### src/rtl/fetch_if.sv
// Fetch stage bus: redirect/stall control, instruction memory port and IF/ID outputs.
// fetch_count exists only when FETCH_COUNT_EN is defined.
interface fetch_if;
    logic        stall;
    logic        redirect;
    logic [31:0] redirect_target;
    logic [31:0] imem_address;
    logic [31:0] imem_instruction;
    logic [31:0] if_pc;
    logic [31:0] if_pc_plus4;
    logic [31:0] if_instruction;
    logic        if_valid;
    logic        halted;
`ifdef FETCH_COUNT_EN
    logic [31:0] fetch_count;
`endif

    // master is the fetch stage; slave is the pipeline/memory side around it
    modport master (
        input  stall, redirect, redirect_target, imem_instruction,
        output imem_address, if_pc, if_pc_plus4, if_instruction, if_valid, halted
`ifdef FETCH_COUNT_EN
        , output fetch_count
`endif
    );

    modport slave (
        output stall, redirect, redirect_target, imem_instruction,
        input  imem_address, if_pc, if_pc_plus4, if_instruction, if_valid, halted
`ifdef FETCH_COUNT_EN
        , input fetch_count
`endif
    );
endinterface

### src/rtl/fetch_stage.sv
// Instruction fetch stage with RUN/HALT control, redirect flush and stall hold.
// Optional saturating fetch counter enabled by defining FETCH_COUNT_EN.
module fetch_stage #(
    parameter logic [31:0] RESET_PC  = 32'h0000_0000,
    parameter logic [31:0] IMEM_SIZE = 32'h0000_0800,
    parameter logic [31:0] HALT_WORD = 32'h0000_000D
) (
    input  logic     clock,
    input  logic     reset,
    fetch_if.master  bus
);
    localparam logic [31:0] PC_MASK    = (IMEM_SIZE - 32'd1) & ~32'd3;
    localparam logic [31:0] PC_AT_RESET = RESET_PC & PC_MASK;

    typedef enum logic {
        ST_RUN  = 1'b0,
        ST_HALT = 1'b1
    } state_t;

    state_t      r_state;
    logic [31:0] r_pc;
    logic [31:0] r_if_pc;
    logic [31:0] r_if_pc_plus4;
    logic [31:0] r_if_instruction;
    logic        r_if_valid;
    logic [31:0] w_pc_plus4;
    logic        w_is_halt;

    assign w_pc_plus4 = (r_pc + 32'd4) & PC_MASK;
    assign w_is_halt  = (bus.imem_instruction == HALT_WORD);

    // NOTE: sequential state uses non-blocking assignments so every register
    // samples pre-edge values regardless of statement order.
    always_ff @(posedge clock) begin
        if (reset) begin
            r_state          <= ST_RUN;
            r_pc             <= PC_AT_RESET;
            r_if_pc          <= 32'd0;
            r_if_pc_plus4    <= 32'd0;
            r_if_instruction <= 32'd0;
            r_if_valid       <= 1'b0;
        end else if (bus.redirect) begin
            r_state          <= ST_RUN;
            r_pc             <= bus.redirect_target & PC_MASK;
            r_if_pc          <= 32'd0;
            r_if_pc_plus4    <= 32'd0;
            r_if_instruction <= 32'd0;
            r_if_valid       <= 1'b0;
        end else if (!bus.stall) begin
            case (r_state)
                ST_RUN: begin
                    r_if_pc          <= r_pc;
                    r_if_pc_plus4    <= w_pc_plus4;
                    r_if_instruction <= bus.imem_instruction;
                    r_if_valid       <= 1'b1;
                    // the halting word is delivered but PC stays on it
                    if (w_is_halt) begin
                        r_state <= ST_HALT;
                    end else begin
                        r_pc <= w_pc_plus4;
                    end
                end
                ST_HALT: begin
                    r_if_valid <= 1'b0;
                end
                default: begin
                    r_state <= ST_RUN;
                end
            endcase
        end
    end

`ifdef FETCH_COUNT_EN
    logic [31:0] r_fetch_count;

    always_ff @(posedge clock) begin
        if (reset) begin
            r_fetch_count <= 32'd0;
        end else if (!bus.redirect && !bus.stall && r_state == ST_RUN
                     && r_fetch_count != 32'hFFFF_FFFF) begin
            r_fetch_count <= r_fetch_count + 32'd1;
        end
    end

    assign bus.fetch_count = r_fetch_count;
`endif

    assign bus.imem_address   = r_pc;
    assign bus.if_pc          = r_if_pc;
    assign bus.if_pc_plus4    = r_if_pc_plus4;
    assign bus.if_instruction = r_if_instruction;
    assign bus.if_valid       = r_if_valid;
    assign bus.halted         = (r_state == ST_HALT);
endmodule

### src/flat_wrapper.sv
// flat-port wrapper written by rule: the top's interface ports become plain ports
module fetch_stage_flat 
#(
    parameter logic [31:0] RESET_PC  = 32'h0000_0000,
    parameter logic [31:0] IMEM_SIZE = 32'h0000_0800,
    parameter logic [31:0] HALT_WORD = 32'h0000_000D
)
  (clock, reset, bus_stall, bus_redirect, bus_redirect_target, bus_imem_instruction, bus_imem_address, bus_if_pc, bus_if_pc_plus4, bus_if_instruction, bus_if_valid, bus_halted);
  fetch_if bus_i ();
  input  logic clock;
  input  logic reset;
  input wire logic [$bits(bus_i.stall)-1:0] bus_stall;
  input wire logic [$bits(bus_i.redirect)-1:0] bus_redirect;
  input wire logic [$bits(bus_i.redirect_target)-1:0] bus_redirect_target;
  input wire logic [$bits(bus_i.imem_instruction)-1:0] bus_imem_instruction;
  output wire logic [$bits(bus_i.imem_address)-1:0] bus_imem_address;
  output wire logic [$bits(bus_i.if_pc)-1:0] bus_if_pc;
  output wire logic [$bits(bus_i.if_pc_plus4)-1:0] bus_if_pc_plus4;
  output wire logic [$bits(bus_i.if_instruction)-1:0] bus_if_instruction;
  output wire logic [$bits(bus_i.if_valid)-1:0] bus_if_valid;
  output wire logic [$bits(bus_i.halted)-1:0] bus_halted;
  assign bus_i.stall = bus_stall;
  assign bus_i.redirect = bus_redirect;
  assign bus_i.redirect_target = bus_redirect_target;
  assign bus_i.imem_instruction = bus_imem_instruction;
  assign bus_imem_address = bus_i.imem_address;
  assign bus_if_pc = bus_i.if_pc;
  assign bus_if_pc_plus4 = bus_i.if_pc_plus4;
  assign bus_if_instruction = bus_i.if_instruction;
  assign bus_if_valid = bus_i.if_valid;
  assign bus_halted = bus_i.halted;
  fetch_stage #(.RESET_PC(RESET_PC), .IMEM_SIZE(IMEM_SIZE), .HALT_WORD(HALT_WORD)) u_core (.clock(clock), .reset(reset), .bus(bus_i));
endmodule
### config.mk
export PLATFORM = asap7
export DESIGN_NAME = fetch_stage_flat
export DESIGN_NICKNAME = d
export VERILOG_FILES = /design/src/rtl/fetch_if.sv /design/src/rtl/fetch_stage.sv /design/src/flat_wrapper.sv
export SDC_FILE = /design/constraint.sdc
export NUM_CORES = 1
export LEC_CHECK = 0
export BUFFER_PORTS_ARGS = -buffer_cell BUFx2_ASAP7_75t_R
export CORE_MARGIN = 1
export CORE_UTILIZATION = 42
export CORNER = BC
export DETAILED_ROUTE_END_ITERATION = 10
export PLACE_DENSITY = 0.78
export SLEW_MARGIN = 10
export SYNTH_ARGS = -nofsm -noshare
export SYNTH_HDL_FRONTEND = slang
export SYNTH_SLANG_ARGS = --single-unit
### constraint.sdc
# times in ps, capacitances in fF
create_clock -name clock -period 200 [get_ports clock]
set_clock_uncertainty 15 [all_clocks]
set_input_delay 10 -clock clock [delete_from_list [all_inputs] [get_ports clock]]
set_output_delay 10 -clock clock [all_outputs]
set_load 1 [all_outputs]
==> impl_metrics.toml, run 1 <==
[outcome]
status = "finished clean"

[clock_network]
htree_num_levels = 3
cts_tree = "built"
cts-root-buf = "BUFx2"
cts.clk_slew.worst_paths_ps = 25
cts_buffers = 9
clkSinkCount = 61
clockBufferDepth = 2
clk-insertion-delay-late_ps = 45

[timing]
slew_violations = 0
max_freq_ghz = 5.05
slew_headroom_pct = 77.6
final.min_clock_period_ps = 198
rsz0062_at_grt = "no"
setup_viol = 0
tightest_slew_ps = 71.7
hold_viol = 0
period_share_pct = 99.0

[power]
power_frac_clock_pct = 29.7
power_leakage_nw = 37.7
combPwrFrac_pct = 22.0
power_density_nw_per_um2 = 16300
peakVddDrop_mv = 6.16
pwr-share-seq_pct = 48.3
switching_share_pct = 27.7
p_switching_mw = 0.280
internal-power_mw = 0.730
p_total_mw = 1.01

[setup_path]
setup.worst_path.end = "u_core.bus.imem_address[7]"
cp.required_ps = 229
endpoint_kind = "flip-flop"
critPathArrivalTime_ps = 227
reg2reg_from = "u_core.bus.imem_address[4]"
r2r_cells = 8
worstPathMaxFanout = 8
crit_path_start_kind = "input pin"
path_cells = "BUFx2 > BUFx2 > OR4x1 > OR5x1 > OR3x2 > OA211x2 > AO32x1 > BUFx2 > OA21x2 > BUFx2"
worstSetupPathType = "input pin to flip-flop"
worst_path_most_repeated_cell = "BUFx2"
cpPeakStageDelay_ps = 34
cp_slowest_cell = "OR5x1"
crit_start = "bus_imem_instruction[28]"
r2r_end = "u_core.bus.imem_address[7]"
ff2ff_setup_slack_ps = 5

[placement]
dp_hpwl_um = 779
portBuffers = 105
gp_congestion = 0.549

[grt]
grt_pass1_vias = 3908
grt_max_degree = 38
grt_first_pass_wirelength_um = 1790
grt_overflow = 0
track_usage_pct = 9.06

[yosys]
synthFlopType = "DFFHQNx1"
avgSynthCellArea_um2 = 0.117
synthCells = 388
ys_warn_count = 1
ys_seq_elements = 61
ys_seq_area_share_pct = 39.2
async_flop_share_pct = 0
synth_cell_type_count = 23
syn_area_um2 = 45.4

[die]
dieArea_um2 = 154
io_pins = 198
die_w_um = 12.4
coreArea_um2 = 106
row_count = 38
start_util_pct = 42.7
die_h_um = 12.4

[layout]
diodes = 0
mostFrequentLayoutCells = "BUFx2, TIELOx1, INVx1"
nNetsFinal = 668
final_common_cell = "BUFx2"
area_delta_synth_final_pct = 36.5
drive_above_1_share_pct = 53.2
final_core_util_pct = 58.2

[run]
cap_violations = 0

[hold_path]
min_path_type = "input pin to flip-flop"

[drt]
vias = 4097
ant_nets = 0
route.m4.wl_um = 152
drt-m2-wl_um = 375
drcViolationCount = 0
wl_m3_um = 541
routedWlPerCell_um = 1.72
wl_um = 1170
drt_iter0_drc = 96
vias_per_cell = 6.02
first_pass_iters = 2
==> critical path: cells and delay by family <==
| kind | cells | cell delay [ps] |
|---|---|---|
| AND/OR/NAND/NOR | 3 | 89 |
| AO/OA/AOI/OAI | 3 | 75 |
| buffers and inverters | 4 | 51 |
==> synth_stat cells, types with 5 or more instances <==
cell	number	area (um2)
AND2x2	6	0.525
AO21x1	16	1.40
AO32x1	5	0.583
BUFx2	89	6.49
DFFHQNx1	61	17.8
INVx1	67	2.93
NOR2x1	6	0.525
OA211x2	54	6.30
OA21x2	8	0.816
OR3x1	38	3.32
OR4x1	6	0.612
XNOR2x2	9	1.44
==> cell type report <==
class	instances	area (um2)
clock buffers	13	1.15
multi-input cells	167	17.9
tie cells	69	3.02
well taps	76	2.22
inverters	67	2.93
clock inverters	3	0.219
fillers	577	44.4
flip-flops and latches	61	17.8
repair buffers	225	16.8
==> repair_timing <==
action,4_1_cts,5_1_grt
hold endpoints to repair,42,0
setup buffers,0,0
hold buffers,100,0
endpoints found under the setup margin,0,1
resized for setup,0,1
==> power groups by stage <==
stage	Combinational [mW]	Sequential [mW]	Clock (mW)
floorplan	0.143	0.508	0
global placement	0.173	0.506	0
detailed placement	0.175	0.506	0
CTS	0.218	0.488	0.301
global route	0.233	0.489	0.315
finish	0.222	0.488	0.300
==> worst min path at each step <==
stage	from	end	slack, ps	cells after the start
final	bus_imem_instruction[28]	u_core.bus.if_instruction[28]	3	4
after global routing	bus_imem_instruction[28]	u_core.bus.if_instruction[28]	0.4	4
after CTS	bus_imem_instruction[28]	u_core.bus.if_instruction[28]	1	4
after detailed placement	bus_redirect_target[8]	u_core.bus.imem_address[8]	11	2
after global placement	bus_redirect_target[8]	u_core.bus.imem_address[8]	11	2
after floorplan	bus_redirect_target[8]	u_core.bus.imem_address[8]	-0.6	1
==> per-stage QoR <==
step	cell area [um2]	hold slack (ps)	setup slack, ps	instances	setup TNS [ps]
2_1_floorplan	48.4	-0.605	0.640	456	0
3_3_place_gp	53.2	11.3	-7.63	565	-51.7
3_5_place_dp	53.2	11.1	-8.90	565	-54.4
4_1_cts	61.9	1.13	5.68	681	0
5_1_grt	62.0	0.418	0.404	681	0
6_report	62.0	2.76	1.95	681	0
==> per-layer routing <==
| metal | GRT usage, % | share of wire (%) |
|---|---|---|
| M2 | 17.8 | 32 |
| M3 | 17.7 | 46 |
| M4 | 4.87 | 13 |
| M5 | 4.44 | 8.8 |
| M6 | 0 | 0 |
| M7 | 0 | 0 |
==> logic make-up after synthesis <==
kind of cell | after synthesis | synth area share, %
flip-flops | 61 | 39.2
XOR/XNOR | 10 | 3.53
other | 1 | 0.0964
buffers and inverters | 159 | 21.5
AND/OR/NAND/NOR | 69 | 13.8
AO/OA/AOI/OAI | 88 | 21.9
==> sequential cells by signal, indices dropped and copies added, names as in the netlist <==
| name | flops |
|---|---|
| u_core.bus.halted | 1 |
| u_core.bus.if_instruction | 32 |
| u_core.bus.if_valid | 1 |
| u_core.bus.if_pc | 9 |
| u_core.bus.imem_address | 9 |
| u_core.bus.if_pc_plus4 | 9 |
No activity file was read; power rests on OpenSTA's default activity.
==> inputs of run 2 (changes only) <==
--- a/config.mk
+++ b/config.mk
@@ -6,11 +6,13 @@
 export NUM_CORES = 1
 export LEC_CHECK = 0
 export BUFFER_PORTS_ARGS = -buffer_cell BUFx2_ASAP7_75t_R
+export CORE_ASPECT_RATIO = 0.7
 export CORE_MARGIN = 1
-export CORE_UTILIZATION = 42
+export CORE_UTILIZATION = 43
 export CORNER = BC
+export CTS_BUF_LIST = BUFx4_ASAP7_75t_R
 export DETAILED_ROUTE_END_ITERATION = 10
-export PLACE_DENSITY = 0.78
+export PLACE_DENSITY = 0.8
 export SLEW_MARGIN = 10
 export SYNTH_ARGS = -nofsm -noshare
 export SYNTH_HDL_FRONTEND = slang
==> run 2 against run 1 <==
Compared with the run above:
- combinational power up 2%
- worst hold slack improved by 2.5 ps
- fmax is 0.94% lower
- first-iteration DRC count grew 16%
- sequential power hardly changed
- critical path depth is the same
- final area decreased by 0.40%
- worst setup slack lost 1.9 ps
- power is 0.35% lower
- wire length up 1.9%
- clock-buffer cell count down 3
- clock power down 3%
- largest power group unchanged
==> impl_metrics.toml, run 2 (synthesized netlist as in run 1, its figures left out) <==
[grt]
grt_max_degree = 38
track_usage_pct = 9.52
grt_overflow = 0
grt_first_pass_wirelength_um = 1830
grt_pass1_vias = 3961

[clock_network]
clockBufferDepth = 2
cts_buffers = 9
clk-insertion-delay-late_ps = 46
cts.clk_slew.worst_paths_ps = 15
cts_tree = "built"
clkSinkCount = 61
cts-root-buf = "BUFx4"
htree_num_levels = 3

[timing]
whs_ps = 5.25
final.min_clock_period_ps = 200
hold_viol = 0
tns_ps = 0
slew_violations = 0
slew_headroom_pct = 79.5
max_freq_ghz = 5.00
period_share_pct = 100
setup_viol = 0
tightest_slew_ps = 65.5

[drt]
routedWlPerCell_um = 1.79
drcViolationCount = 0
ant_nets = 0
vias = 4144
wl_um = 1200
drt_iter0_drc = 111
first_pass_iters = 4
vias_per_cell = 6.21

[setup_path]
worstPathMaxFanout = 7
r2r_end = "u_core.bus.imem_address[9]"
critPathArrivalTime_ps = 227
crit_path_start_kind = "input pin"
endpoint_kind = "flip-flop"
ff2ff_setup_slack_ps = 3
cp.required_ps = 227
reg2reg_from = "u_core.bus.imem_address[6]"
r2r_cells = 6
worstSetupPathType = "input pin to flip-flop"

[die]
dieArea_um2 = 151
die_w_um = 14.3
row_count = 31
start_util_pct = 44.4
coreArea_um2 = 102
die_h_um = 10.6
io_pins = 198

[placement]
portBuffers = 105
gp_congestion = 0.587
dp_hpwl_um = 822

[layout]
diodes = 0
largest_reg_flops = 32
nNetsFinal = 670
multi_input_area_um2 = 17.9
num-fill-cells = 530
area_delta_synth_final_pct = 35.9
drive_above_1_share_pct = 53.4
final_common_cell = "BUFx2"
regArea_um2 = 17.8
mostFrequentLayoutCells = "BUFx2, TIELOx1, INVx1"

[hold_path]
hold_depth = 5
min_path_type = "input pin to flip-flop"
worstHoldStart = "bus_stall"
hold_end = "u_core.bus.halted"

[power]
power_leakage_nw = 37.8
power_density_nw_per_um2 = 16300
peakVddDrop_mv = 3.87

[outcome]
status = "finished clean"

[run]
cap_violations = 0
## run 2: cell count changes in the layout (fill, tap and decap cells not counted), sizes merged
cell | previous run | this run
BUF | 238 | 237
INV | 70 | 71
## run 2: cell type report
class | instances | share of cell area (%)
tie cells | 69 | 4.89
clock inverters | 4 | 0.378
inverters | 67 | 4.75
multi-input cells | 167 | 29.1
clock buffers | 10 | 1.65
flip-flops and latches | 61 | 28.8
repair buffers | 227 | 27.5
well taps | 62 | 2.93
## run 2: power breakdown
| group | internal [mW] | switching (mW) | total, mW |
|---|---|---|---|
| combinational | 0.126 | 0.0992 | 0.226 |
| sequential | 0.483 | 0.00849 | 0.491 |
| clock | 0.125 | 0.165 | 0.290 |
| total | 0.734 | 0.272 | 1.01 |
## run 2: worst max path at each step
stage	slack (ps)	end	start	cells after the start
after CTS	3	u_core.bus.imem_address[8]	u_core.bus.imem_address[6]	7
after global placement	-8	u_core.bus.imem_address[5]	bus_imem_instruction[28]	7
final	0.06	u_core.bus.imem_address[7]	bus_imem_instruction[28]	10
after global routing	-0.1	u_core.bus.imem_address[7]	bus_imem_instruction[28]	10
after floorplan	0.6	u_core.bus.if_pc_plus4[10]	u_core.bus.imem_address[2]	5
after detailed placement	-10	u_core.bus.imem_address[5]	bus_imem_instruction[20]	7
## run 2: per-layer routing
metal	vias to the layer above	routed length, um	GRT usage, %
M5	0	96	4.64
M6	0	0	0
M4	122	126	4.37
M1	1586	-	-
M2	2073	451	20.3
M3	363	520	17.5
M7	-	0	0
## run 2: metrics by stage
step	utilization (%)	instances	instance area (um2)	setup slack, ps	power [mW]
final	60.4	667	61.7	0.0638	1.01
after global routing	60.4	667	61.7	-0.0973	1.03
after floorplan	-	456	48.4	0.640	0.651
after global placement	51.7	550	52.8	-8.25	0.680
after detailed placement	51.7	550	52.8	-9.62	0.682
after CTS	60.0	664	61.3	2.83	1.00
## run 2: critical path, stage by stage
cell and delay, ps:
BUFx2 11, BUFx2 14, OR4x1 26, OR5x1 34
OR3x2 30, OA211x2 32, AO32x1 26, BUFx2 14
OA21x2 16, BUFx2 13
## run 2: repair_timing
action                                  4_1_cts  5_1_grt
setup buffers                                 0        2
resized for setup                             0        2
hold endpoints to repair                     41        1
endpoints found under the setup margin        0        2
hold buffers                                100        1
==> inputs of run 3 (changes only) <==
--- a/config.mk
+++ b/config.mk
@@ -6,7 +6,7 @@
 export NUM_CORES = 1
 export LEC_CHECK = 0
 export BUFFER_PORTS_ARGS = -buffer_cell BUFx2_ASAP7_75t_R
-export CORE_ASPECT_RATIO = 0.7
+export CORE_ASPECT_RATIO = 0.9
 export CORE_MARGIN = 1
 export CORE_UTILIZATION = 43
 export CORNER = BC
==> run 3 against run 2 <==
Compared with the run above:
- global-route usage decreased by 0.17 points
- cell count rose by 0.90%
- via count shrank 1.4%
- fmax rose by 1.0%
- wire length fell by 1.6%
- largest cell class unchanged
- critical endpoint is now u_core.bus.imem_address[5]
- critical path depth is the same
==> impl_metrics.toml, run 3 (synthesized netlist as in run 1, its figures left out) <==
[timing]
tns_ps = 0
slew_headroom_pct = 79.8
rsz0062_at_grt = "yes"
tightest_slew_ps = 64.7
hold_viol = 0
max_freq_ghz = 5.05
worst_slack_ps = 2.07
slew_violations = 0
final.min_clock_period_ps = 198
setup_viol = 0
period_share_pct = 99.0

[drt]
vias_per_cell = 6.07
routedWlPerCell_um = 1.75
ant_nets = 0
wl_um = 1180
drt_iter0_drc = 90
first_pass_iters = 4
drcViolationCount = 0
vias = 4085

[layout]
final_cell_area_um2 = 61.8
final_common_cell = "BUFx2"
area_delta_synth_final_pct = 36.1
diodes = 0
nNetsFinal = 666
drive_above_1_share_pct = 53.2
mostFrequentLayoutCells = "BUFx2, TIELOx1, INVx1"
finalNonFillerCells = 673
largest_reg_flops = 32

[grt]
grt_first_pass_wirelength_um = 1820
grt_pass1_vias = 3950
grt_overflow = 0
track_usage_pct = 9.35
grt_max_degree = 38

[clock_network]
clockBufferDepth = 2
cts_buffers = 9
clk-insertion-delay-late_ps = 45
cts_tree = "built"
clkSinkCount = 61
cts-root-buf = "BUFx4"
cts.clk_slew.worst_paths_ps = 16
htree_num_levels = 3

[die]
row_count = 35
die_w_um = 12.8
dieArea_um2 = 151
die_h_um = 11.7
coreArea_um2 = 102
io_pins = 198
start_util_pct = 44.5

[setup_path]
worstPathMaxFanout = 8
reg2reg_from = "u_core.bus.imem_address[2]"
ff2ff_setup_slack_ps = 5
cp.required_ps = 227
worstSetupPathType = "input pin to flip-flop"
endpoint_kind = "flip-flop"
critPathArrivalTime_ps = 225
r2r_cells = 6
r2r_end = "u_core.bus.imem_address[9]"
crit_path_start_kind = "input pin"

[run]
cap_violations = 0

[power]
peakVddDrop_mv = 8.43
power_density_nw_per_um2 = 16700
p_total_mw = 1.03
power_leakage_nw = 37.8

[outcome]
status = "finished clean"

[placement]
dp_hpwl_um = 815
dpl-instance-area_um2 = 53.0
portBuffers = 105
gp_congestion = 0.565
dp_cells = 558
dp_slack_ps = -8.99

[hold_path]
min_path_type = "input pin to flip-flop"
hold_end = "u_core.bus.if_instruction[28]"
hold_depth = 4
worstHoldStart = "bus_imem_instruction[28]"
==> run 3: what timing repair did <==
action / 4_1_cts / 5_1_grt
hold buffers: 97 / 0
resized for setup: 0 / 1
setup endpoints to repair: 0 / 5
setup buffers: 0 / 2
hold endpoints to repair: 41 / 0
==> run 3: worst max path at each step <==
stage	to	from	slack [ps]	cells after the start
floorplan	u_core.bus.if_pc_plus4[10]	u_core.bus.imem_address[2]	0.6	5
finish	u_core.bus.imem_address[5]	bus_imem_instruction[28]	2	10
detailed placement	u_core.bus.imem_address[7]	bus_imem_instruction[28]	-9	7
global placement	u_core.bus.imem_address[7]	bus_imem_instruction[28]	-7	7
CTS	u_core.bus.imem_address[8]	u_core.bus.imem_address[5]	3	7
global route	u_core.bus.imem_address[4]	bus_imem_instruction[28]	-0.5	10
==> run 3: area by class of cell <==
| cell class | instances | area, um2 |
|---|---|---|
| flip-flops and latches | 61 | 17.8 |
| tie cells | 69 | 3.02 |
| clock inverters | 5 | 0.335 |
| multi-input cells | 167 | 17.9 |
| inverters | 67 | 2.93 |
| fillers | 543 | 40.3 |
| clock buffers | 11 | 1.12 |
| well taps | 70 | 2.04 |
| repair buffers | 223 | 16.7 |
==> run 3: where the power goes <==
group | switching, mW | internal [mW] | leakage (nW)
sequential | 0.00843 | 0.482 | 9.95
combinational | 0.0973 | 0.124 | 26.8
clock | 0.176 | 0.141 | 1.05
==> run 3: worst max-delay path: stages <==
cell and delay [ps]:
BUFx2 11, BUFx2 14, OR4x1 26, OR5x1 34, OR3x2 29, OA211x2 32
AO32x1 26, BUFx2 13, OA21x2 15, BUFx2 13
==> run 3: stage by stage <==
step	hold slack, ps	utilization [%]
floorplan	-0.605	-
global placement	11.3	52.0
global route	2.90	60.5
CTS	1.32	60.3
detailed placement	11.6	52.0
finish	3.05	60.5
==> run 3: layer usage <==
layer,wire length (um),global-route usage (%),up-vias
M3,551,18.4,345
M1,-,-,1580
M6,0,0,0
M7,0,0,-
M5,88,4.10,0
M4,145,4.30,114
M2,391,19.0,2046
